The PDK used here is IHP SG13G2 with a modified .lib file: the timing, capacitance and power values were changed, while the .lef, .gds and wire RC files are unchanged. All results below are for the modified .lib, and differ from what the original PDK gives.

File: src/rtl/clock_divider_pkg.sv
// Shared types and constants for the clock divider sequencer.
package clock_divider_pkg;

  // Sequencer states: gate, wait for a quiet output, load, settle, re-enable.
  typedef enum logic [2:0] {
    CDS_IDLE   = 3'd0,
    CDS_DRAIN  = 3'd1,
    CDS_LOAD   = 3'd2,
    CDS_SETTLE = 3'd3,
    CDS_ENABLE = 3'd4,
    CDS_DONE   = 3'd5
  } cds_state_t;

  // Consecutive low samples of gclk needed before the ratio may change.
  localparam int DRAIN_LOW_RUN = 2;

  // Ratio field width able to hold max_ratio.
  function automatic int calc_div_w(input int max_ratio);
    return $clog2(max_ratio + 1);
  endfunction

  // Cycles allowed for the first sampled gclk rise after re-enable
  // (covers one full slowest period plus the sampler latency).
  function automatic int enable_timeout(input int max_ratio);
    return 2 * max_ratio + 2;
  endfunction

endpackage

File: src/rtl/clock_divider_seq_gclk_edge_detect.sv
// Samples the divider output as data through two flops and flags rising edges.
module gclk_edge_detect (
  input  logic clk,
  input  logic rst,
  input  logic gclk,
  output logic gclk_s,
  output logic gclk_rise
);

  logic meta_q, meta_d;
  logic sync_q, sync_d;
  logic prev_q, prev_d;

  // Next values of the sampler pipeline and the previous-sample register.
  always_comb begin
    meta_d = gclk;
    sync_d = meta_q;
    prev_d = sync_q;
  end

  // Sampler flops, cleared by reset so a stale high cannot fake an edge.
  always_ff @(posedge clk) begin
    if (rst) begin
      meta_q <= 1'b0;
      sync_q <= 1'b0;
      prev_q <= 1'b0;
    end else begin
      meta_q <= meta_d;
      sync_q <= sync_d;
      prev_q <= prev_d;
    end
  end

  assign gclk_s    = sync_q;
  assign gclk_rise = sync_q & ~prev_q;

endmodule

File: src/rtl/clock_divider_seq.sv
// Owns div/dis of one clock_divider and applies ratio/disable requests
// glitch-safely: gate, wait for gclk low, load ratio, settle, re-enable.
module clock_divider_seq
  import clock_divider_pkg::*;
#(
  parameter int MIN_RATIO     = 1,
  parameter int MAX_RATIO     = 64,
  parameter int RESET_DIV     = 1,
  parameter int SETTLE_CYCLES = 4,
  parameter int DIV_W         = calc_div_w(MAX_RATIO)
) (
  input  logic             clk,
  input  logic             rst,
  input  logic             req_valid,
  output logic             req_ready,
  input  logic [DIV_W-1:0] req_div,
  input  logic             req_dis,
  output logic [DIV_W-1:0] div_o,
  output logic             dis_o,
  input  logic             gclk,
  output logic             busy,
  output logic             done,
  output logic             err
);

  localparam int EN_TIMEOUT    = enable_timeout(MAX_RATIO);
  localparam int DRAIN_TIMEOUT = 2 * MAX_RATIO;
  localparam int CNT_MAX       = (EN_TIMEOUT > SETTLE_CYCLES) ? EN_TIMEOUT : SETTLE_CYCLES;
  localparam int CNT_W         = $clog2(CNT_MAX + 1);

  localparam logic [CNT_W-1:0] DRAIN_LAST   = CNT_W'(DRAIN_TIMEOUT - 1);
  localparam logic [CNT_W-1:0] SETTLE_LAST  = CNT_W'(SETTLE_CYCLES - 1);
  localparam logic [CNT_W-1:0] ENABLE_LAST  = CNT_W'(EN_TIMEOUT - 1);
  localparam logic [1:0]       LOW_RUN_DONE = 2'(DRAIN_LOW_RUN);
  localparam logic [DIV_W-1:0] MIN_DIV      = DIV_W'(MIN_RATIO);
  localparam logic [DIV_W-1:0] MAX_DIV      = DIV_W'(MAX_RATIO);
  localparam logic [DIV_W-1:0] RST_DIV      = DIV_W'(RESET_DIV);

  cds_state_t       state_q, state_d;
  logic [CNT_W-1:0] cnt_q, cnt_d;
  logic [1:0]       low_run_q, low_run_d;
  logic [DIV_W-1:0] cap_div_q, cap_div_d;
  logic             cap_dis_q, cap_dis_d;
  logic [DIV_W-1:0] div_o_q, div_o_d;
  logic             dis_o_q, dis_o_d;
  logic             req_ready_q, req_ready_d;
  logic             busy_q, busy_d;
  logic             done_q, done_d;
  logic             err_q, err_d;

  logic gclk_s;
  logic gclk_rise;

  gclk_edge_detect u_edge (
    .clk       (clk),
    .rst       (rst),
    .gclk      (gclk),
    .gclk_s    (gclk_s),
    .gclk_rise (gclk_rise)
  );

  // Next-state, divider controls and status outputs; outputs are registered
  // from the next state so they line up with the state they describe.
  always_comb begin
    state_d   = state_q;
    cnt_d     = cnt_q + 1'b1;
    low_run_d = low_run_q;
    cap_div_d = cap_div_q;
    cap_dis_d = cap_dis_q;
    div_o_d   = div_o_q;
    dis_o_d   = dis_o_q;
    err_d     = 1'b0;

    unique case (state_q)
      CDS_IDLE: begin
        cnt_d     = '0;
        low_run_d = '0;
        if (req_valid && req_ready_q) begin
          cap_div_d = req_div;
          cap_dis_d = req_dis;
          if ((req_div < MIN_DIV) || (req_div > MAX_DIV)) begin
            state_d = CDS_DONE;
            err_d   = 1'b1;
          end else if ((req_div == div_o_q) && (req_dis == dis_o_q)) begin
            state_d = CDS_DONE;
          end else begin
            state_d = CDS_DRAIN;
            dis_o_d = 1'b1;
          end
        end
      end

      CDS_DRAIN: begin
        // The first DRAIN cycle is the one in which the gate takes effect,
        // so its sample says nothing about the gated output; skip it.
        if (cnt_q != '0) begin
          low_run_d = gclk_s ? 2'd0 : (low_run_q + 2'd1);
        end
        // A stuck-high gclk must not hang the sequence; load anyway.
        if ((low_run_d == LOW_RUN_DONE) || (cnt_q == DRAIN_LAST)) begin
          state_d = CDS_LOAD;
          cnt_d   = '0;
        end
      end

      CDS_LOAD: begin
        div_o_d = cap_div_q;
        state_d = CDS_SETTLE;
        cnt_d   = '0;
      end

      CDS_SETTLE: begin
        if (cnt_q == SETTLE_LAST) begin
          cnt_d = '0;
          if (cap_dis_q) begin
            state_d = CDS_DONE;
          end else begin
            state_d = CDS_ENABLE;
            dis_o_d = 1'b0;
          end
        end
      end

      CDS_ENABLE: begin
        // On timeout the divider stays enabled; only the error is reported.
        if (gclk_rise) begin
          state_d = CDS_DONE;
          cnt_d   = '0;
        end else if (cnt_q == ENABLE_LAST) begin
          state_d = CDS_DONE;
          cnt_d   = '0;
          err_d   = 1'b1;
        end
      end

      CDS_DONE: begin
        state_d = CDS_IDLE;
        cnt_d   = '0;
      end

      default: begin
        state_d = CDS_IDLE;
        cnt_d   = '0;
      end
    endcase

    req_ready_d = (state_d == CDS_IDLE);
    busy_d      = (state_d != CDS_IDLE);
    done_d      = (state_d == CDS_DONE);
  end

  // State and output registers; reset aborts any sequence without a done pulse.
  always_ff @(posedge clk) begin
    if (rst) begin
      state_q     <= CDS_IDLE;
      cnt_q       <= '0;
      low_run_q   <= '0;
      cap_div_q   <= RST_DIV;
      cap_dis_q   <= 1'b1;
      div_o_q     <= RST_DIV;
      dis_o_q     <= 1'b1;
      req_ready_q <= 1'b1;
      busy_q      <= 1'b0;
      done_q      <= 1'b0;
      err_q       <= 1'b0;
    end else begin
      state_q     <= state_d;
      cnt_q       <= cnt_d;
      low_run_q   <= low_run_d;
      cap_div_q   <= cap_div_d;
      cap_dis_q   <= cap_dis_d;
      div_o_q     <= div_o_d;
      dis_o_q     <= dis_o_d;
      req_ready_q <= req_ready_d;
      busy_q      <= busy_d;
      done_q      <= done_d;
      err_q       <= err_d;
    end
  end

  assign req_ready = req_ready_q;
  assign div_o     = div_o_q;
  assign dis_o     = dis_o_q;
  assign busy      = busy_q;
  assign done      = done_q;
  assign err       = err_q;

endmodule

File: config.mk
export PLATFORM = ihp-sg13g2
export DESIGN_NAME = clock_divider_seq
export DESIGN_NICKNAME = d
export VERILOG_FILES = /design/src/rtl/clock_divider_pkg.sv /design/src/rtl/clock_divider_seq_gclk_edge_detect.sv /design/src/rtl/clock_divider_seq.sv
export SDC_FILE = /design/constraint.sdc
export NUM_CORES = 1
export LEC_CHECK = 0
export ABC_AREA = 1
export BUFFER_PORTS_ARGS = -buffer_cell sg13g2_buf_2
export CORE_MARGIN = 30
export CORE_UTILIZATION = 40
export CTS_CLUSTER_SIZE = 4
export DETAILED_ROUTE_END_ITERATION = 7
export LIB_FILES = /design/modified/sg13g2_stdcell_typ_1p20V_25C.lib
export REMOVE_ABC_BUFFERS = 1
export SETUP_SLACK_MARGIN = 0.5
export SYNTH_ARGS = -nofsm -noshare
export SYNTH_HDL_FRONTEND = slang
export SYNTH_SLANG_ARGS = --single-unit
export TNS_END_PERCENT = 10
File: constraint.sdc
create_clock -name clk -period 2.1 [get_ports clk]
set_clock_uncertainty 0.2 [all_clocks]
set_input_delay 0.315 -clock clk [delete_from_list [all_inputs] [get_ports clk]]
set_output_delay 0.315 -clock clk [all_outputs]
set_load 0.01 [all_outputs]
File: ihp-sg13g2_excerpts/config.mk
# From ihp-sg13g2/config.mk (excerpt)
# The design's config.mk overrides what is set with ?=.
export DONT_USE_CELLS += \
sg13g2_lgcp_1 \
sg13g2_sighold \
sg13g2_slgcp_1 \
sg13g2_dfrbp_2
export IO_PLACER_V ?= Metal2
export IO_PLACER_H ?= Metal3
export CORE_MARGIN ?= 17.5
export PLACE_DENSITY ?= 0.65
export MIN_ROUTING_LAYER    ?= Metal2
export MAX_ROUTING_LAYER    ?= Metal5
File: ihp-sg13g2_excerpts/tech.lef
# From ihp-sg13g2/lef/sg13g2_tech.lef (excerpt)
LAYER Metal2
  TYPE ROUTING ;
  DIRECTION VERTICAL ;
  PITCH 0.48 ;
  WIDTH 0.20 ;
END Metal2
LAYER Metal3
  TYPE ROUTING ;
  DIRECTION HORIZONTAL ;
  PITCH 0.42 ;
  WIDTH 0.20 ;
END Metal3
LAYER Metal4
  TYPE ROUTING ;
  DIRECTION VERTICAL ;
  PITCH 0.48 ;
  WIDTH 0.20 ;
END Metal4
LAYER Metal5
  TYPE ROUTING ;
  DIRECTION HORIZONTAL ;
  PITCH 0.42 ;
  WIDTH 0.20 ;
END Metal5
# From ihp-sg13g2/lef/sg13g2_stdcell.lef (excerpt)
SITE CoreSite
  CLASS CORE ;
  SIZE 0.48 BY 3.78 ;
END CoreSite
File: ihp-sg13g2_excerpts/setRC.tcl
# From ihp-sg13g2/setRC.tcl (excerpt)
# kohm/um and pF/um, for estimates until the routed wires are extracted.
set_layer_rc -layer Metal2 -resistance 2.53519E-03 -capacitance 1.69121E-04
set_layer_rc -layer Metal3 -resistance 1.54329E-03 -capacitance 1.82832E-04
set_layer_rc -layer Metal4 -resistance 6.31424E-04 -capacitance 1.66454E-04
set_layer_rc -layer Metal5 -resistance 6.84051E-04 -capacitance 8.57431E-05
set_wire_rc -signal -resistance 2.07259E-03 -capacitance 1.73072E-04
set_wire_rc -clock -resistance 2.48603E-03 -capacitance 1.44812E-04
File: ihp-sg13g2_excerpts/modified/cells.lib
/* Modified .lib (not the original IHP SG13G2 values) */
/* An excerpt, not the whole library; the values are the modified ones that the flow read. Cells:
   for some kinds of gate, the type with the most total area after synthesis of run 1. It also
   covers part of the worst setup path after layout of run 1. Delay tables are given for some arcs
   of that path, cut to the rows and columns near its slews and loads. Of an arc's conditions, only
   those that set its delay on the path are kept. The other tables are samples, cut to their first
   index points. Everything else is left out. */
/* /design/modified/sg13g2_stdcell_typ_1p20V_25C.lib (modified) */
library (sg13g2_stdcell_typ_1p20V_25C) {
  delay_model : table_lookup;
  capacitive_load_unit (1,pf);
  leakage_power_unit : "1pW";
  time_unit : "1ns";
  voltage_unit : "1V";
  input_threshold_pct_fall : 50;
  input_threshold_pct_rise : 50;
  nom_voltage : 1.2;
  output_threshold_pct_fall : 50;
  output_threshold_pct_rise : 50;
  slew_lower_threshold_pct_fall : 20;
  slew_lower_threshold_pct_rise : 20;
  slew_upper_threshold_pct_fall : 80;
  slew_upper_threshold_pct_rise : 80;
  power_lut_template (POWER_7x7ds1) {
    variable_1 : input_transition_time;
    variable_2 : total_output_net_capacitance;
  }
  lu_table_template (TIMING_DELAY_7x7ds1) {
    variable_1 : input_net_transition;
    variable_2 : total_output_net_capacitance;
  }
  power_lut_template (passive_POWER_7x1ds1) {
    variable_1 : input_transition_time;
  }
  cell (sg13g2_a21oi_1) {
    area : 9.072;
    cell_leakage_power : 148.82;
    pin (Y) {
      direction : "output";
      function : "!((A1*A2)+B1)";
      timing () {
        related_pin : "A1";
        timing_sense : negative_unate;
        timing_type : combinational;
        cell_rise (TIMING_DELAY_7x7ds1) {
          index_1 ("0.0186, 0.0966");
          index_2 ("0.001, 0.0234");
          values ( \
            "0.0788091, 0.300221", \
            "0.122048, 0.354752" \
          );
        }
      }
    }
    pin (A1) {
      direction : "input";
      capacitance : 0.00247141;
    }
    pin (A2) {
      direction : "input";
      capacitance : 0.00250058;
    }
    pin (B1) {
      direction : "input";
      capacitance : 0.0023602;
    }
  }
  cell (sg13g2_and3_1) {
    area : 12.7008;
    cell_leakage_power : 96.7969;
    pin (X) {
      direction : "output";
      function : "(A*B*C)";
      timing () {
        related_pin : "A";
        timing_sense : positive_unate;
        timing_type : combinational;
        cell_rise (TIMING_DELAY_7x7ds1) {
          index_1 ("0.0186, 0.0966, 0.174");
          index_2 ("0.001, 0.0234, 0.039");
          values ( \
            "0.141144, 0.259848, 0.328869", \
            "0.191069, 0.310574, 0.380048", \
            "0.227413, 0.349328, 0.418837" \
          );
        }
      }
    }
    pin (A) {
      direction : "input";
      capacitance : 0.00243429;
    }
    pin (B) {
      direction : "input";
      capacitance : 0.00241383;
    }
    pin (C) {
      direction : "input";
      capacitance : 0.00242158;
    }
  }
  cell (sg13g2_buf_1) {
    area : 7.2576;
    cell_leakage_power : 150.031;
    pin (X) {
      direction : "output";
      function : "A";
      timing () {
        related_pin : "A";
        timing_sense : positive_unate;
        timing_type : combinational;
        cell_rise (TIMING_DELAY_7x7ds1) {
          index_1 ("0.0186, 0.0966, 0.174");
          index_2 ("0.001, 0.0234");
          values ( \
            "0.0462218, 0.107243", \
            "0.0771661, 0.138782", \
            "0.0965228, 0.158824" \
          );
        }
      }
    }
    pin (A) {
      direction : "input";
      capacitance : 0.00190125;
    }
  }
  cell (sg13g2_dfrbpq_1) {
    area : 48.9888;
    cell_leakage_power : 730.038;
    pin (Q) {
      direction : "output";
      function : "IQ";
    }
    pin (CLK) {
      direction : "input";
      capacitance : 0.00246502;
      internal_power () {
        rise_power (passive_POWER_7x1ds1) {
          index_1 ("0.0186, 0.0966");
          values ( \
            "0.0086165, 0.00831519" \
          );
        }
      }
    }
    pin (D) {
      direction : "input";
      capacitance : 0.00126346;
    }
    pin (RESET_B) {
      direction : "input";
      capacitance : 0.00452713;
    }
    ff (IQ,IQN) {
      clear : "RESET_B'";
      clocked_on : "CLK";
      next_state : "D";
    }
  }
  cell (sg13g2_dfrbpq_2) {
    area : 50.8032;
    pin (Q) {
      direction : "output";
      function : "IQ";
      timing () {
        related_pin : "CLK";
        timing_sense : non_unate;
        timing_type : rising_edge;
        cell_rise (TIMING_DELAY_7x7ds1) {
          index_1 ("0.0186, 0.0966, 0.174");
          index_2 ("0.001, 0.0468");
          values ( \
            "0.174178, 0.248815", \
            "0.213229, 0.287856", \
            "0.239944, 0.314554" \
          );
        }
      }
    }
    pin (CLK) {
      direction : "input";
      capacitance : 0.00247336;
    }
    pin (D) {
      direction : "input";
      capacitance : 0.00126672;
    }
    pin (RESET_B) {
      direction : "input";
      capacitance : 0.00456634;
    }
    ff (IQ,IQN) {
      clear : "RESET_B'";
      clocked_on : "CLK";
      next_state : "D";
    }
  }
  cell (sg13g2_inv_1) {
    area : 5.4432;
    cell_leakage_power : 74.9738;
    pin (Y) {
      direction : "output";
      function : "!(A)";
      timing () {
        related_pin : "A";
        timing_sense : negative_unate;
        timing_type : combinational;
        cell_rise (TIMING_DELAY_7x7ds1) {
          index_1 ("0.0186, 0.0966, 0.174, 0.3294");
          index_2 ("0.001, 0.0234");
          values ( \
            "0.0236494, 0.0976314", \
            "0.0458084, 0.146486", \
            "0.0568782, 0.185185", \
            "0.0706675, 0.24505" \
          );
        }
      }
      internal_power () {
        related_pin : "A";
        rise_power (POWER_7x7ds1) {
          index_1 ("0.0186, 0.0966, 0.174");
          index_2 ("0.001, 0.0234, 0.039");
          values ( \
            "0.00115396, 0.00148392, 0.00147939", \
            "0.00115362, 0.00130025, 0.00135851", \
            "0.00129306, 0.00125791, 0.00129311" \
          );
        }
      }
    }
    pin (A) {
      direction : "input";
      capacitance : 0.0026954;
    }
  }
  cell (sg13g2_nand2_1) {
    area : 7.2576;
    cell_leakage_power : 105.619;
    pin (Y) {
      direction : "output";
      function : "!(A*B)";
    }
    pin (A) {
      direction : "input";
      capacitance : 0.00297251;
    }
    pin (B) {
      direction : "input";
      capacitance : 0.00306746;
    }
  }
  cell (sg13g2_nand2_2) {
    area : 10.8864;
    pin (Y) {
      direction : "output";
      function : "!(A*B)";
      timing () {
        related_pin : "B";
        timing_sense : negative_unate;
        timing_type : combinational;
        cell_fall (TIMING_DELAY_7x7ds1) {
          index_1 ("0.0186, 0.0966, 0.174, 0.3294");
          index_2 ("0.001, 0.0468");
          values ( \
            "0.0466203, 0.185127", \
            "0.0797241, 0.236513", \
            "0.0983096, 0.280367", \
            "0.121538, 0.352366" \
          );
        }
      }
    }
    pin (A) {
      direction : "input";
      capacitance : 0.00575937;
    }
    pin (B) {
      direction : "input";
      capacitance : 0.00588452;
    }
  }
  cell (sg13g2_nor2_1) {
    area : 7.2576;
    cell_leakage_power : 55.5587;
    pin (Y) {
      direction : "output";
      function : "!(A+B)";
    }
    pin (A) {
      direction : "input";
      capacitance : 0.00231092;
    }
    pin (B) {
      direction : "input";
      capacitance : 0.00221849;
    }
  }
  cell (sg13g2_nor2b_2) {
    area : 12.7008;
    pin (Y) {
      direction : "output";
      function : "!(A+!B_N)";
      timing () {
        related_pin : "B_N";
        timing_sense : positive_unate;
        timing_type : combinational;
        cell_rise (TIMING_DELAY_7x7ds1) {
          index_1 ("0.0186, 0.0966");
          index_2 ("0.001, 0.0468, 0.078");
          values ( \
            "0.13669, 0.372329, 0.528577", \
            "0.202856, 0.438701, 0.595445" \
          );
        }
      }
    }
    pin (A) {
      direction : "input";
      capacitance : 0.00431045;
    }
    pin (B_N) {
      direction : "input";
      capacitance : 0.00203716;
    }
  }
  cell (sg13g2_o21ai_1) {
    area : 9.072;
    cell_leakage_power : 148.169;
    pin (Y) {
      direction : "output";
      function : "!((A1+A2)*B1)";
      timing () {
        related_pin : "A1";
        timing_sense : negative_unate;
        timing_type : combinational;
        cell_rise (TIMING_DELAY_7x7ds1) {
          index_1 ("0.0186, 0.0966");
          index_2 ("0.001, 0.0234, 0.039");
          values ( \
            "0.0895676, 0.29966, 0.443519", \
            "0.127767, 0.343083, 0.48732" \
          );
        }
      }
      internal_power () {
        related_pin : "B1";
        rise_power (POWER_7x7ds1) {
          index_1 ("0.0186, 0.0966");
          index_2 ("0.001, 0.0234");
          values ( \
            "0.000949377, 0.00123727", \
            "0.000863401, 0.00110496" \
          );
        }
      }
    }
    pin (A1) {
      direction : "input";
      capacitance : 0.00273096;
    }
    pin (A2) {
      direction : "input";
      capacitance : 0.00270589;
    }
    pin (B1) {
      direction : "input";
      capacitance : 0.0025998;
    }
  }
  cell (sg13g2_or3_1) {
    area : 12.7008;
    cell_leakage_power : 131.677;
    pin (X) {
      direction : "output";
      function : "(A+B+C)";
      timing () {
        related_pin : "A";
        timing_sense : positive_unate;
        timing_type : combinational;
        cell_rise (TIMING_DELAY_7x7ds1) {
          index_1 ("0.0186, 0.0966, 0.174");
          index_2 ("0.001, 0.0234");
          values ( \
            "0.0703665, 0.144095", \
            "0.114932, 0.18909", \
            "0.145231, 0.220579" \
          );
        }
      }
    }
    pin (A) {
      direction : "input";
      capacitance : 0.00267206;
    }
    pin (B) {
      direction : "input";
      capacitance : 0.00260346;
    }
    pin (C) {
      direction : "input";
      capacitance : 0.00247517;
    }
  }
  cell (sg13g2_tiehi) {
    area : 7.2576;
    cell_leakage_power : 76.0666;
    pin (L_HI) {
      direction : "output";
      function : "1";
    }
  }
  cell (sg13g2_xnor2_1) {
    area : 14.5152;
    cell_leakage_power : 185.029;
    pin (Y) {
      direction : "output";
      function : "!(A^B)";
      timing () {
        related_pin : "B";
        timing_sense : positive_unate;
        timing_type : combinational;
        when : "A";
        cell_rise (TIMING_DELAY_7x7ds1) {
          index_1 ("0.0186, 0.0966");
          index_2 ("0.001, 0.0234");
          values ( \
            "0.0912163, 0.180761", \
            "0.134444, 0.226007" \
          );
        }
      }
    }
    pin (A) {
      direction : "input";
      capacitance : 0.0047223;
    }
    pin (B) {
      direction : "input";
      capacitance : 0.00427418;
    }
  }
}
Results with the modified .lib:
# Word level (Yosys, flattened, before mapping)
# Cells that the tools add are included.
dict set report classes {
  add_sub_neg 2
  n_mul 0
  div_mod_pow 0
  order_cmp 2
  eq_ne 16
  n_shift 0
  n_mux 29
  n_bitwise 2
  reduce_logical 12
}
# cell count
set op_table {}
lappend op_table {{$mux 8} 4}
lappend op_table {{$pmux 8 s3} 1}
lappend op_table {{$mux 3} 7}
lappend op_table {{$pmux 3 s5} 1}
lappend op_table {{$mux 1} 10}
lappend op_table {{$ne 2x2->1 const B} 5}
lappend op_table {{$add 8x1->8 const B} 1}
lappend op_table {{$eq 8x2->1 const B} 1}
lappend op_table {{$eq 8x7->1 const B} 1}
lappend op_table {{$eq 8x8->1 const B} 1}
lappend op_table {{$reduce_bool 8->1} 1}
lappend op_table {{$eq 7x7->1} 1}
lappend op_table {{$gt 7x7->1 const B} 1}
lappend op_table {{$lt 7x1->1 const B} 1}
lappend op_table {{$eq 3x2->1 const B} 2}
lappend op_table {{$eq 3x3->1 const B} 2}
lappend op_table {{$logic_not 3->1} 2}
lappend op_table {{$mux 2} 3}
lappend op_table {{$reduce_and 6->1} 1}
lappend op_table {{$pmux 1 s2} 2}
lappend op_table {{$pmux 2 s2} 1}
lappend op_table {{$reduce_bool 2->1} 2}
lappend op_table {{$eq 3x1->1 const B} 1}
lappend op_table {{$reduce_bool 3->1} 1}
lappend op_table {{other kinds (8)} 10}
dict set report totals {
  regBits 36
  latchBits 0
  ram_bits 0
  romBits 0
  inputBits 12
  output_inout_bits 12
  wordCells 77
  memories 0
}

# Longest topological paths before layout
# Gate-level depths: netlist of run 1.
dict set report depth {
  word_depth 9
  depth_mapped 13
  depth_no_buf 13
}

# Hierarchy
# A second synthesis of run 1 with hierarchy kept.
dict set report unflattened {
  hier_cells 239
  hier_area_um2 3449.2
}
# mod n_inst cells_per_inst area_per_inst_um2 seq_area_each_um2
set modules_own_cells {}
lappend modules_own_cells {clock_divider_seq 1 228 3226.0 1616.6}
lappend modules_own_cells {gclk_edge_detect 1 11 223.2 147.0}

# Worst setup path after synthesis of run 1
# Ideal clock, no wire load.
dict set report synth_path {
  kind {flip-flop to flip-flop}
  startpoint {register cnt_q[0]}
  endpoint {register cnt_q[0]}
  setup_ns 0.125
  arrival_time_ns 1.463
  t_required_ns 1.775
  setup_slack_ns 0.312
  stages_incl_launch_ff 12
  path_buffers 0
  synth_period_minus_slack_ns 1.788
  path_cell_list {dfrbpq_1 nand2_2 nor2b_2 nand2_2 nor2_2 nand2_2 nor2b_2 nand2_2 nand3_1 nand3_1 nand3_1 inv_1}
}
dict set report synth_via {
  elab_chain_cells 7
  word_cells_on_any_way 14
  classes_between {add/sub: 1; eq/ne: 4; mux: 7; reduce/logical: 2}
}
# element line
set synth_lines {}
lappend synth_lines {{start: declaration} clock_divider_seq.sv:40} ;# logic [CNT_W-1:0] cnt_q, cnt_d;
lappend synth_lines {{start signal: assignment} clock_divider_seq.sv:168} ;# cnt_q <= cnt_d;
lappend synth_lines {{branches (longest 6 deep; another with $add 8x1->8)} -}
lappend synth_lines {{$pmux 8 s3 *} clock_divider_seq.sv:74} ;# unique case (state_q)
# Every way passes the cells marked *. The select of a mux whose other input is x is not followed.
# A chain may end at the register's enable or synchronous reset.

# Final worst setup path of run 1
dict set report layout_path {
  startpoint {register cnt_q[2]}
  endpoint {register cnt_q[5]}
}
# Same word-level chain as after synthesis.

# Use of the excerpt's cells after synthesis of run 1
# cell count area_um2
set synth_cell_usage {}
lappend synth_cell_usage {dfrbpq_1 36 1763.6}
lappend synth_cell_usage {o21ai_1 30 272.2}
lappend synth_cell_usage {inv_1 45 244.9}
lappend synth_cell_usage {nand2_1 33 239.5}
lappend synth_cell_usage {a21oi_1 13 117.9}
lappend synth_cell_usage {xnor2_1 8 116.1}
lappend synth_cell_usage {nor2_1 13 94.3}
lappend synth_cell_usage {nand2_2 5 54.4}
lappend synth_cell_usage {nor2b_2 3 38.1}
lappend synth_cell_usage {buf_1 4 29.0}
lappend synth_cell_usage {and3_1 1 12.7}
lappend synth_cell_usage {or3_1 1 12.7}
lappend synth_cell_usage {tiehi 1 7.3}
lappend synth_cell_usage {{other types (11)} 43 417.3}
lappend synth_cell_usage {{all cells} 236 3420.1}

# Slew, load and delay along the final worst setup path of run 1
# Loads are pin plus wire capacitance. Wire resistance can move a delay away from a plain table lookup.
dict set report layout_path_start {
  kind {flip-flop to flip-flop}
  launch_clk_at_ns 0.2021
}
# cell arc edges wire_delay_in_ns input_transition_ns load_cap_pF arc_delay_ns
set layout_arcs {}
lappend layout_arcs {dfrbpq_2 CLK->Q rise->rise 0.0000 0.0374 0.0091 0.1968}
lappend layout_arcs {buf_1 A->X rise->rise 0.0000 0.0346 0.0064 0.0673}
lappend layout_arcs {nor2b_2 B_N->Y rise->rise 0.0001 0.0331 0.0100 0.1954}
lappend layout_arcs {nand2_2 B->Y rise->fall 0.0001 0.1122 0.0086 0.1104}
lappend layout_arcs {nor2_2 B->Y fall->rise 0.0001 0.0638 0.0080 0.1161}
lappend layout_arcs {buf_1 A->X rise->rise 0.0000 0.0982 0.0023 0.0812}
lappend layout_arcs {buf_1 A->X rise->rise 0.0000 0.0214 0.0037 0.0546}
lappend layout_arcs {buf_1 A->X rise->rise 0.0000 0.0231 0.0094 0.0708}
lappend layout_arcs {buf_1 A->X rise->rise 0.0002 0.0434 0.0039 0.0641}
lappend layout_arcs {buf_1 A->X rise->rise 0.0000 0.0248 0.0034 0.0552}
lappend layout_arcs {buf_1 A->X rise->rise 0.0000 0.0222 0.0045 0.0571}
lappend layout_arcs {buf_1 A->X rise->rise 0.0000 0.0258 0.0029 0.0542}
lappend layout_arcs {buf_1 A->X rise->rise 0.0000 0.0205 0.0077 0.0652}
lappend layout_arcs {buf_1 A->X rise->rise 0.0001 0.0373 0.0061 0.0675}
lappend layout_arcs {buf_1 A->X rise->rise 0.0001 0.0320 0.0054 0.0636}
lappend layout_arcs {xnor2_1 B->Y rise->rise 0.0000 0.0296 0.0035 0.1072}
lappend layout_arcs {nand3_1 C->Y rise->fall 0.0000 0.0813 0.0038 0.1323}
lappend layout_arcs {inv_1 A->Y fall->rise 0.0000 0.1056 0.0017 0.0502}
dict set report layout_path_end {
  arrival_time_ns 1.8125
  t_required_ns 1.9782
  setup_slack_ns 0.1657
}

Results with the modified .lib:
==> metrics, run 1 <==
Rows 24; Mapped Cells 236; post-synthesis simple-gate area fraction 23.13%; r2r setup slk 0.17 ns; leading area contributor after synthesis dfrbpq_1; Hold Startpoint gclk; commonest cells in the netlist 45 x inv_1, 36 x dfrbpq_1, 33 x nand2_1; CTS tree built; core footprint 8361 um2; Die Wd 152.5 um; Setup WS post-layout 0.1657 ns; maximum clock path buffer count 2; Max Cap Violations 0; Yosys reg bits 36; complex-gate fraction of the synthesized area 12.52%; DR WL/cell 18.64 um; global-route wire length before repair 10.83 mm; Metal3 WL post-DR 2.781 mm; total track usage 4.146%; fin crit share 92.11%; RSZ-0062 raised after global routing true; gp weighted congestion 0.4811; # Taps 0; detailed-placement wirelength estimate 4.629 mm; Sink Count 36; count leader, synth inv_1; vias post-DR 1768; Metal4 WL 162 um; nets 371; CP Capture Type flop; Leakage 0.3398 uW; final WL 6.729 mm; Die H 152.5 um; r2r worst-path depth 17; hold endpoint u_edge.meta_q; clock slew at reported path FFs 0.04 ns; Antenna diodes 0; total I/O pin count 24; Critical Path AT 1.81 ns; Worst Setup Start Kind flop; status finished clean; crit path max fanout 2; pins over their slew limit 0; Slew @ Worst Pin 0.3483 ns; Avg Inst Size Synth 14.49 um2; Worst Hold Class in2reg; largest family of logic cells by synthesized area simple AND/OR/NAND/NOR gates; post-synth top area share 51.56%; Rel. slew slack 86.11%; sequential share of the synthesized area 51.56%; Top FF cell, synth dfrbpq_1; vias in the first global route 1806; Vias/cell 4.898; # setup viols final 0; antenna violations before repair 0; fmax 517.0 MHz; I/O Buffers 23; mux share of post-synthesis cell area 0%; Yosys cell types 24; routed length on Metal2 3.785 mm; share of cells above drive strength 1 16.34%; DP Worst Slack 0.1152 ns; fillcell total 495; DR pass1 iterations 4; post-synthesis xor/xnor area fraction 3.820%; DRC errors left 0; crit path kind reg2reg; PD cells 271.9 nW/um2; Root Buffer buf_4; hold path depth 2; # H-tree levels 3; area delta synth->final 30.56%; post-layout util 53.41%; Routed Antenna Nets 0; Mapped Area 3420 um2; worst vdd ir 3.827 mV; r2r startpoint cnt_q[2]; worst r2r dst cnt_q[5]; grt ovf 0; max-fanout violation count 0; largest net degree at the start of global routing 9; crit path time final 1.934 ns; area of the die 23250 um2; Req. time, crit path 1.98 ns; 1st-iter DRT viols 110; number of buffers created by CTS 9; Clk Latency, worst-skew pair 0.20 ns; largest cells by area after synthesis dfrbpq_1 52%, o21ai_1 8.0%, inv_1 7.2%, nand2_1 7.0%, nand3_1 5.3%; Synth Warn # 1; initial core utilization 40.91%; final hold vios 0
-- repair_timing --
action / 4_1_cts / 5_1_grt
setup buffers: 39 / 7
gates cloned: 0 / 0
hold buffers: 0 / 0
pin swaps: 10 / 8
gates resized for setup: 9 / 5
setup endpoints to repair: 20 / 26
-- registers in the layout, summed over array words and instances, names as in the netlist --
name,cells
busy,1
cap_dis_q,1
cap_div_q,7
cnt_q,8
dis_o,1
div_o,7
done,1
err,1
low_run_q,2
req_ready,1
state_q,3
u_edge.gclk_s,1
u_edge.meta_q,1
u_edge.prev_q,1
-- layer usage --
layer	vias to the layer above	part of all wire (%)	global-route usage, %
Metal4	0	2.4	0
Metal1	983	-	-
Metal2	758	56	10.95
Metal3	27	41	6.179
Metal5	-	0	0
-- power by group --
part,switching [uW],internal (uW)
Combinational,90.0,46.3
Clock,149,155
Sequential,12.7,761
-- cells in the final DEF, fill, tap and decap left out, types with 3 or more instances in the layout --
cell / Yosys / layout
nand2_2: 5 / 10
nor2_1: 13 / 12
nand3_1: 20 / 20
xnor2_1: 8 / 8
a21o_1: 3 / 3
nand2b_1: 7 / 7
o21ai_1: 30 / 30
a21oi_1: 13 / 13
nor2b_1: 3 / 3
tiehi: 1 / 36
inv_1: 45 / 49
buf_4: 0 / 9
buf_1: 4 / 56
dfrbpq_1: 36 / 31
dfrbpq_2: 0 / 5
nor2_2: 2 / 3
nand2_1: 33 / 28
buf_2: 0 / 25
nor2b_2: 3 / 3
-- layout make-up --
| cell class | instances | area (um2) | area share (%) |
|---|---|---|---|
| Multi-Input combinational cell | 147 | 1372 | 30.72 |
| Inverter | 48 | 274.0 | 6.136 |
| Clock inverter | 4 | 21.77 | 0.4876 |
| Timing Repair Buffer | 81 | 633.2 | 14.18 |
| Clock buffer | 9 | 130.6 | 2.926 |
| Sequential cell | 36 | 1773 | 39.70 |
| Tie cell | 36 | 261.3 | 5.851 |
-- worst max path at each step --
stage,from,end,slack [ns]
2_1_floorplan,req_valid,busy,0.24
3_3_place_gp,cnt_q[6],cnt_q[0],0.17
3_5_place_dp,req_div[3],req_ready,0.12
4_1_cts,cnt_q[3],done,0.27
5_1_grt,cnt_q[1],req_ready,-0.02
6_report,cnt_q[2],cnt_q[5],0.17
-- kinds of logic (layout without fill, tap and decap cells) --
group,Yosys count,count (layout)
simple gates,92,92
flops,36,36
xor+xnor,9,9
buf+inv,52,142
compound gates,46,46
other cells,1,36
-- stage by stage --
step	cell area, um2	hold WS (ns)	power (uW)	TNS, ns	std cells
5_1_grt	4465	0.09642	1279	-0.02130	361
4_1_cts	4402	0.09563	1224	0	354
2_1_floorplan	3645	0.09395	852.0	0	267
6_report	4465	0.1080	1214	0	361
3_5_place_dp	3941	0.1064	905.5	0	302
3_3_place_gp	3941	0.1034	902.1	0	302
-- critical path, stage by stage, from the launching register on --
cell,delay [ns]
dfrbpq_2,0.20
buf_1,0.07
nor2b_2,0.20
nand2_2,0.11
nor2_2,0.12
buf_1,0.08
buf_1,0.05
buf_1,0.07
buf_1,0.06
buf_1,0.06
buf_1,0.06
buf_1,0.05
buf_1,0.07
buf_1,0.07
buf_1,0.06
xnor2_1,0.11
nand3_1,0.13
inv_1,0.05
Note: power is estimated with default switching activity, not from simulation.
==> inputs of run 2 (changes only) <==
Settings changed: CORE_MARGIN 30 to 17, PLACE_DENSITY set to 0.58.
Results with the modified .lib:
==> run 2 against run 1 <==
Combinational power barely moved; hold slack worse by 0.0028 ns; non-clock buffer count is 7 lower; clock power rose by 2%; setup slack worse by 0.038 ns; fmax is 1.9% lower; design area shrank 0.89%; count of clock-buffer cells in the layout unchanged; via count down 3.3%; register-to-register slack worse by 0.04 ns; critical path type unchanged; largest cell class unchanged.
==> metrics, run 2 (same netlist as run 1, synthesis figures left out) <==
status finished clean; post-layout util 55.23% (+1.8 points); detailed-placement wirelength estimate 4.349 mm (-6.0%); Gate power share 11.1% (about the same); final WL 6.144 mm (-8.7%); Worst Setup Start Kind flop; Biggest register cnt_q; vias post-DR 1710 (-3.3%); Die H 126.5 um (-17%); I/O Buffers 23 (unchanged); nets 364 (-1.9%); Req. time, crit path 1.98 ns (about the same); Sw Ratio 20.82% (+0.065 points); DR pass1 iterations 4 (unchanged); maximum clock path buffer count 2 (unchanged); fin crit share 93.93% (+1.8 points); DR WL/cell 17.36 um (-6.9%); pins over their slew limit 0 (unchanged); Leakage 0.3086 uW (-9.2%); switching pwr 253.5 uW (+0.60%); # setup viols final 0 (unchanged); # Taps 0 (unchanged); Rows 23 (-4.2%); clock slew at reported path FFs 0.04 ns (about the same); Metal3 WL post-DR 2.677 mm (-3.7%); max FFs per register 8 (unchanged); commonest non-fill, non-tap cell in the layout inv_1; max-fanout violation count 0 (unchanged); area delta synth->final 29.39%; final hold vios 0 (unchanged); Antenna diodes 0 (unchanged); most used cell along the critical path buf_1; PD cells 275.1 nW/um2 (+1.2%); Slew @ Worst Pin 0.3374 ns (-0.01094 ns); Routed Antenna Nets 0 (unchanged); Vias/cell 4.831 (-1.4%); grt ovf 0 (unchanged); delay-heaviest family, CP simple AND/OR/NAND/NOR gates; vias in the first global route 1855 (+2.7%); Rel. slew slack 86.54% (+0.44 points); fmax 507.0 MHz (-1.9%); Worst Hold Class in2reg; worst path cell trace inv_4 -> nand2_2 -> nor2b_2 -> nand3_1 -> buf_2 -> nand2_2 -> o21ai_1 -> buf_1 -> buf_1 -> buf_1 -> buf_1 -> buf_1 -> buf_1 -> nand2b_1 -> o21ai_1 -> nand2_1 -> inv_1; area of the die 15990 um2 (-31%); Critical Path AT 1.85 ns (+0.04 ns); total I/O pin count 24 (unchanged); Max Cap Violations 0 (unchanged); internal power 963.6 uW (+0.20%); Placed Instance Area 3941 um2 (unchanged); total track usage 5.918% (+1.8 points); worst path bufs/invs 9 (-3); CP Capture Type flop; antenna violations before repair 0 (unchanged); clock share of power 25.3% (+0.2 points); Sequential Power Share 63.5% (-0.2 points); DRC errors left 0 (unchanged); Worst path slowest cell dfrbpq_2; Metal4 WL 104 um (-36%); Sink Count 36 (unchanged); gp weighted congestion 0.4808 (about the same); Root Buffer buf_4; initial core utilization 42.69% (+1.8 points); routed length on Metal2 3.363 mm (-11%); worst vdd ir 2.121 mV (-45%); core footprint 8012 um2 (-4.2%); fin area 4425 um2 (-0.89%); Clk Latency, worst-skew pair 0.21 ns (about the same); 1st-iter DRT viols 54 (-51%); largest net degree at the start of global routing 9 (unchanged); number of buffers created by CTS 9 (unchanged); most frequent cells in the layout 48 x inv_1, 47 x buf_1, 36 x tiehi; Die Wd 126.5 um (-17%); crit path time final 1.972 ns (+0.03817 ns); RSZ-0062 raised after global routing true; Setup WS post-layout 0.1275 ns (-0.03817 ns); DP Worst Slack 0.1136 ns (-0.001634 ns); CTS tree built; TNS Setup 0 ns (unchanged); crit path kind reg2reg; crit path max fanout 3 (+1); # H-tree levels 3 (unchanged); Max stage delay on crit path 0.21 ns (about the same); global-route wire length before repair 10.41 mm (-3.9%); share of cells above drive strength 1 17.80% (+1.5 points)
[run 2: cell types whose count changed in the layout (fill, tap and decap cells not counted), sizes merged]
cell  before  now
buf       90   83
[run 2: cell type report]
| type | count | area [um2] |
|---|---|---|
| clock buffers | 9 | 130.6 |
| clock inverters | 4 | 21.77 |
| fillers | 492 | 3587 |
| inverters | 48 | 279.4 |
| multi-input cells | 147 | 1372 |
| flip-flops and latches | 36 | 1774 |
| tie cells | 36 | 261.3 |
| repair buffers | 74 | 586.1 |
[run 2: path summary, 6_finish.rpt]
path                                     from             to  slack (ns)  cells past startpoint
worst max register to register       cnt_q[5]   low_run_q[0]        0.13                     17
worst max-delay path                 cnt_q[5]   low_run_q[0]        0.13                     17
worst min-delay path                     gclk  u_edge.meta_q        0.11                      2
worst min register to register  u_edge.meta_q  u_edge.gclk_s        0.11                      1
[run 2: power by group through the flow]
stage                     Clock, uW  Sequential [uW]  Combinational, uW
after CTS                       321              773                134
after floorplan                   0              780               72.5
final                           309              773                136
after detailed placement          0              780                125
after global routing            352              776                159
after global placement            0              779                124
[run 2: layer usage]
metal	part of all wire (%)	vias up	track usage [%]
Metal5	0	-	0
Metal4	1.7	0	0.1183
Metal3	44	19	9.752
Metal2	55	720	14.32
Metal1	-	971	-
[run 2: worst register-to-register path, stage by stage, from the launching register on]
cell	delay (ns)
dfrbpq_2	0.21
inv_4	0.04
nand2_2	0.07
nor2b_2	0.12
nand3_1	0.21
buf_2	0.14
nand2_2	0.05
o21ai_1	0.12
buf_1	0.09
buf_1	0.05
buf_1	0.05
buf_1	0.06
buf_1	0.06
buf_1	0.06
nand2b_1	0.11
o21ai_1	0.08
nand2_1	0.10
inv_1	0.04
[run 2: metrics by stage]
stage	std cells	total power, uW	hold WS (ns)
after floorplan	267	852.0	0.09395
after global placement	302	902.8	0.1028
after detailed placement	302	904.5	0.1040
after CTS	352	1228	0.09420
after global routing	354	1287	0.08704
final	354	1217	0.1052
[run 2: what timing repair did]
item,4_1_cts,5_1_grt
resized for setup,13,5
hold buffers,0,0
setup endpoints to repair,21,26
pin swaps,10,10
setup buffers,37,2
==> inputs of run 3 (changes only) <==
Settings changed: REMOVE_ABC_BUFFERS 1 to unset, SYNTH_HIERARCHICAL set to 1.
Results with the modified .lib:
==> run 3 against run 2 <==
First-iteration DRC count increased by 67%; via count shrank 0.35%; sequential power shrank 0.9%; register-to-register slack about the same; wire length rose by 2.4%; fmax is 0.60% lower; design area is 2.4% higher; critical path depth is 1 higher; total power fell by 1.9%; largest power group unchanged.
==> metrics, run 3 <==
status finished clean; # H-tree levels 3 (unchanged); Sequential Power Share 64.1% (+0.6 points); 1st-iter DRT viols 90 (+67%); Die H 126.9 um (+0.31%); Yosys cell types 24 (unchanged); commonest cells in the netlist 48 x inv_1, 36 x dfrbpq_1, 31 x nand2_1, 31 x o21ai_1, 19 x nand3_1; Root Buffer buf_4; sequential share of the synthesized area 51.13% (-0.43 points); hold buffer count at cts 0 (unchanged); register area 1773 um2 (-0.10%); Req. time, crit path 1.98 ns (about the same); clock slew at reported path FFs 0.04 ns (about the same); RSZ-0062 raised after global routing true; Avg Inst Size Synth 14.43 um2 (-0.42%); global-route wire length before repair 10.07 mm (-3.3%); clock share of power 25.4% (about the same); I/O Buffers 23 (unchanged); most frequent cells in the layout 52 x inv_1, 43 x buf_1, 36 x tiehi; post-layout util 54.19% (-1.0 points); Worst Setup Start Kind flop; post-synth top area share 51.13% (-0.43 points); nets 368 (+1.1%); Top FF cell, synth dfrbpq_1; vias in the first global route 1741 (-6.1%); Pwr Total 1195 uW (-1.9%); DRC errors left 0 (unchanged); Slew @ Worst Pin 0.2305 ns (-0.1068 ns); Rows 24 (+4.3%); final hold vios 0 (unchanged); gp weighted congestion 0.4879 (+1.5%); Mapped Area 3449 um2 (+0.85%); Leakage 0.3292 uW (+6.7%); area of the die 16090 um2 (+0.62%); crit path kind reg2reg; detailed-placement wirelength estimate 4.387 mm (+0.87%); grt ovf 0 (unchanged); pins over their slew limit 0 (unchanged); # Taps 0 (unchanged); crit path max fanout 3 (unchanged); Yosys reg bits 36 (unchanged); count leader, synth inv_1; share of cells above drive strength 1 21.51% (+3.7 points); max FFs per register 8 (unchanged); Vias/cell 4.760 (-1.5%); Routed Antenna Nets 0 (unchanged); fin crit share 94.49% (+0.56 points); fmax 504.0 MHz (-0.60%); Mapped Cells 239 (+1.3%); # setup viols final 0 (unchanged); maximum clock path buffer count 2 (unchanged); Rel. slew slack 90.81% (+4.3 points); Max Cap Violations 0 (unchanged); Critical Path AT 1.86 ns (about the same); number of buffers created by CTS 9 (unchanged); leading area contributor after synthesis dfrbpq_1; max-fanout violation count 0 (unchanged); Worst Hold Class in2reg; DR pass1 iterations 4 (unchanged); largest cells by area after synthesis dfrbpq_1 51%, o21ai_1 8.2%, inv_1 7.6%, nand2_1 6.5%, nand3_1 5.0%; fillcell total 514 (+4.5%); commonest non-fill, non-tap cell in the layout inv_1; CP Capture Type flop; crit path time final 1.984 ns (+0.01183 ns); TNS Setup 0 ns (unchanged); internal power 954.1 uW (-0.99%); Sink Count 36 (unchanged); Die Wd 126.9 um (+0.31%); CTS tree built; PD cells 263.7 nW/um2 (-4.2%); multi-input logic area 1392 um2 (+1.5%); DR WL/cell 17.58 um (+1.3%); Synth Warn # 4 (+3); initial core utilization 41.25% (-1.4 points); Placed Instance Area 3999 um2 (+1.5%); Clk Latency, worst-skew pair 0.20 ns (about the same); switching pwr 240.2 uW (-5.3%); fin area 4531 um2 (+2.4%); total I/O pin count 24 (unchanged); Biggest register cnt_q; worst vdd ir 3.855 mV (+82%); Antenna diodes 0 (unchanged); antenna violations before repair 0 (unchanged); core footprint 8361 um2 (+4.3%); final WL 6.292 mm (+2.4%); Gate power share 10.5% (-0.6 points); total track usage 5.848% (-0.069 points); Sw Ratio 20.10% (-0.72 points); area delta synth->final 31.35%; largest net degree at the start of global routing 9 (unchanged); vias post-DR 1704 (-0.35%)
[run 3: changes by cell type after synthesis, moves of 2 or more]
cell	before	now
nand2_1	33	31
inv_1	45	48
nand2b_1	7	4
nor2_2	2	4
[run 3: what timing repair did]
item | CTS | global route
gates resized for setup | 4 | 24
endpoints found under the hold margin | 0 | 0
gates cloned | 0 | 0
setup buffers | 33 | 3
endpoints found under the setup margin | 16 | 19
pin swaps | 8 | 15
[run 3: final cells by class]
class                           count  share of cell area (%)
Clock inverter                      4                  0.4806
Sequential cell                    36                   39.13
Tie cell                           36                   5.767
Timing Repair Buffer               76                   14.46
Clock buffer                        9                   2.883
Multi-Input combinational cell    145                   30.72
Inverter                           52                   6.568
[run 3: path summary, 6_finish.rpt]
path	from	end	slack [ns]	cells after the start
hold reg to reg	u_edge/meta_q	u_edge/gclk_s	0.08	2
setup / recovery	cnt_q[1]	cnt_q[5]	0.12	18
hold / removal	gclk	u_edge/meta_q	0.08	3
setup reg to reg	cnt_q[1]	cnt_q[5]	0.12	18
[run 3: per-stage QoR]
stage	setup WS, ns	hold WS (ns)	std cells
final	0.1157	0.07550	358
after global routing	-0.01818	0.04623	358
after CTS	0.2572	0.06164	355
after detailed placement	0.07354	0.07501	309
after global placement	0.1148	0.06682	309
after floorplan	0.2523	0.06583	273
[run 3: power by group through the flow]
stage,Clock [uW],Combinational [uW],Sequential [uW]
floorplan,0,67.2,772
global placement,0,114,773
detailed placement,0,114,773
CTS,316,120,766
global route,350,144,768
finish,304,125,766
[run 3: kinds of logic after synthesis]
| kind of cell | Yosys count | synth area share [%] |
|---|---|---|
| AOI/OAI and AO/OA | 48 | 12.94 |
| xor gates and xnor gates | 9 | 3.787 |
| buffers and inverters | 56 | 9.469 |
| DFF | 36 | 51.13 |
| other | 2 | 0.4208 |
| and+or+nand+nor | 88 | 22.25 |
[run 3: layer usage]
metal   vias up  global-route usage, %  share of wire (%)  wire [um]
Metal2      705                  15.32                 58       3637
Metal1      979                      -                  -          -
Metal4        0                 0.4454                1.8        116
Metal5        -                      0                  0          0
Metal3       20                  8.513                 40       2538
[run 3: worst max-delay path: stages (launching register included)]
cell and delay [ns]:
dfrbpq_2 0.21, nand2_2 0.09, nor2b_2 0.11, nand3_1 0.18, buf_1 0.10, buf_1 0.06, buf_1 0.06, buf_1 0.06
buf_1 0.06, buf_1 0.06, buf_1 0.06, buf_1 0.07, buf_2 0.08, buf_8 0.07, buf_8 0.06, buf_8 0.06
xnor2_1 0.11, nand3_1 0.13, inv_1 0.05
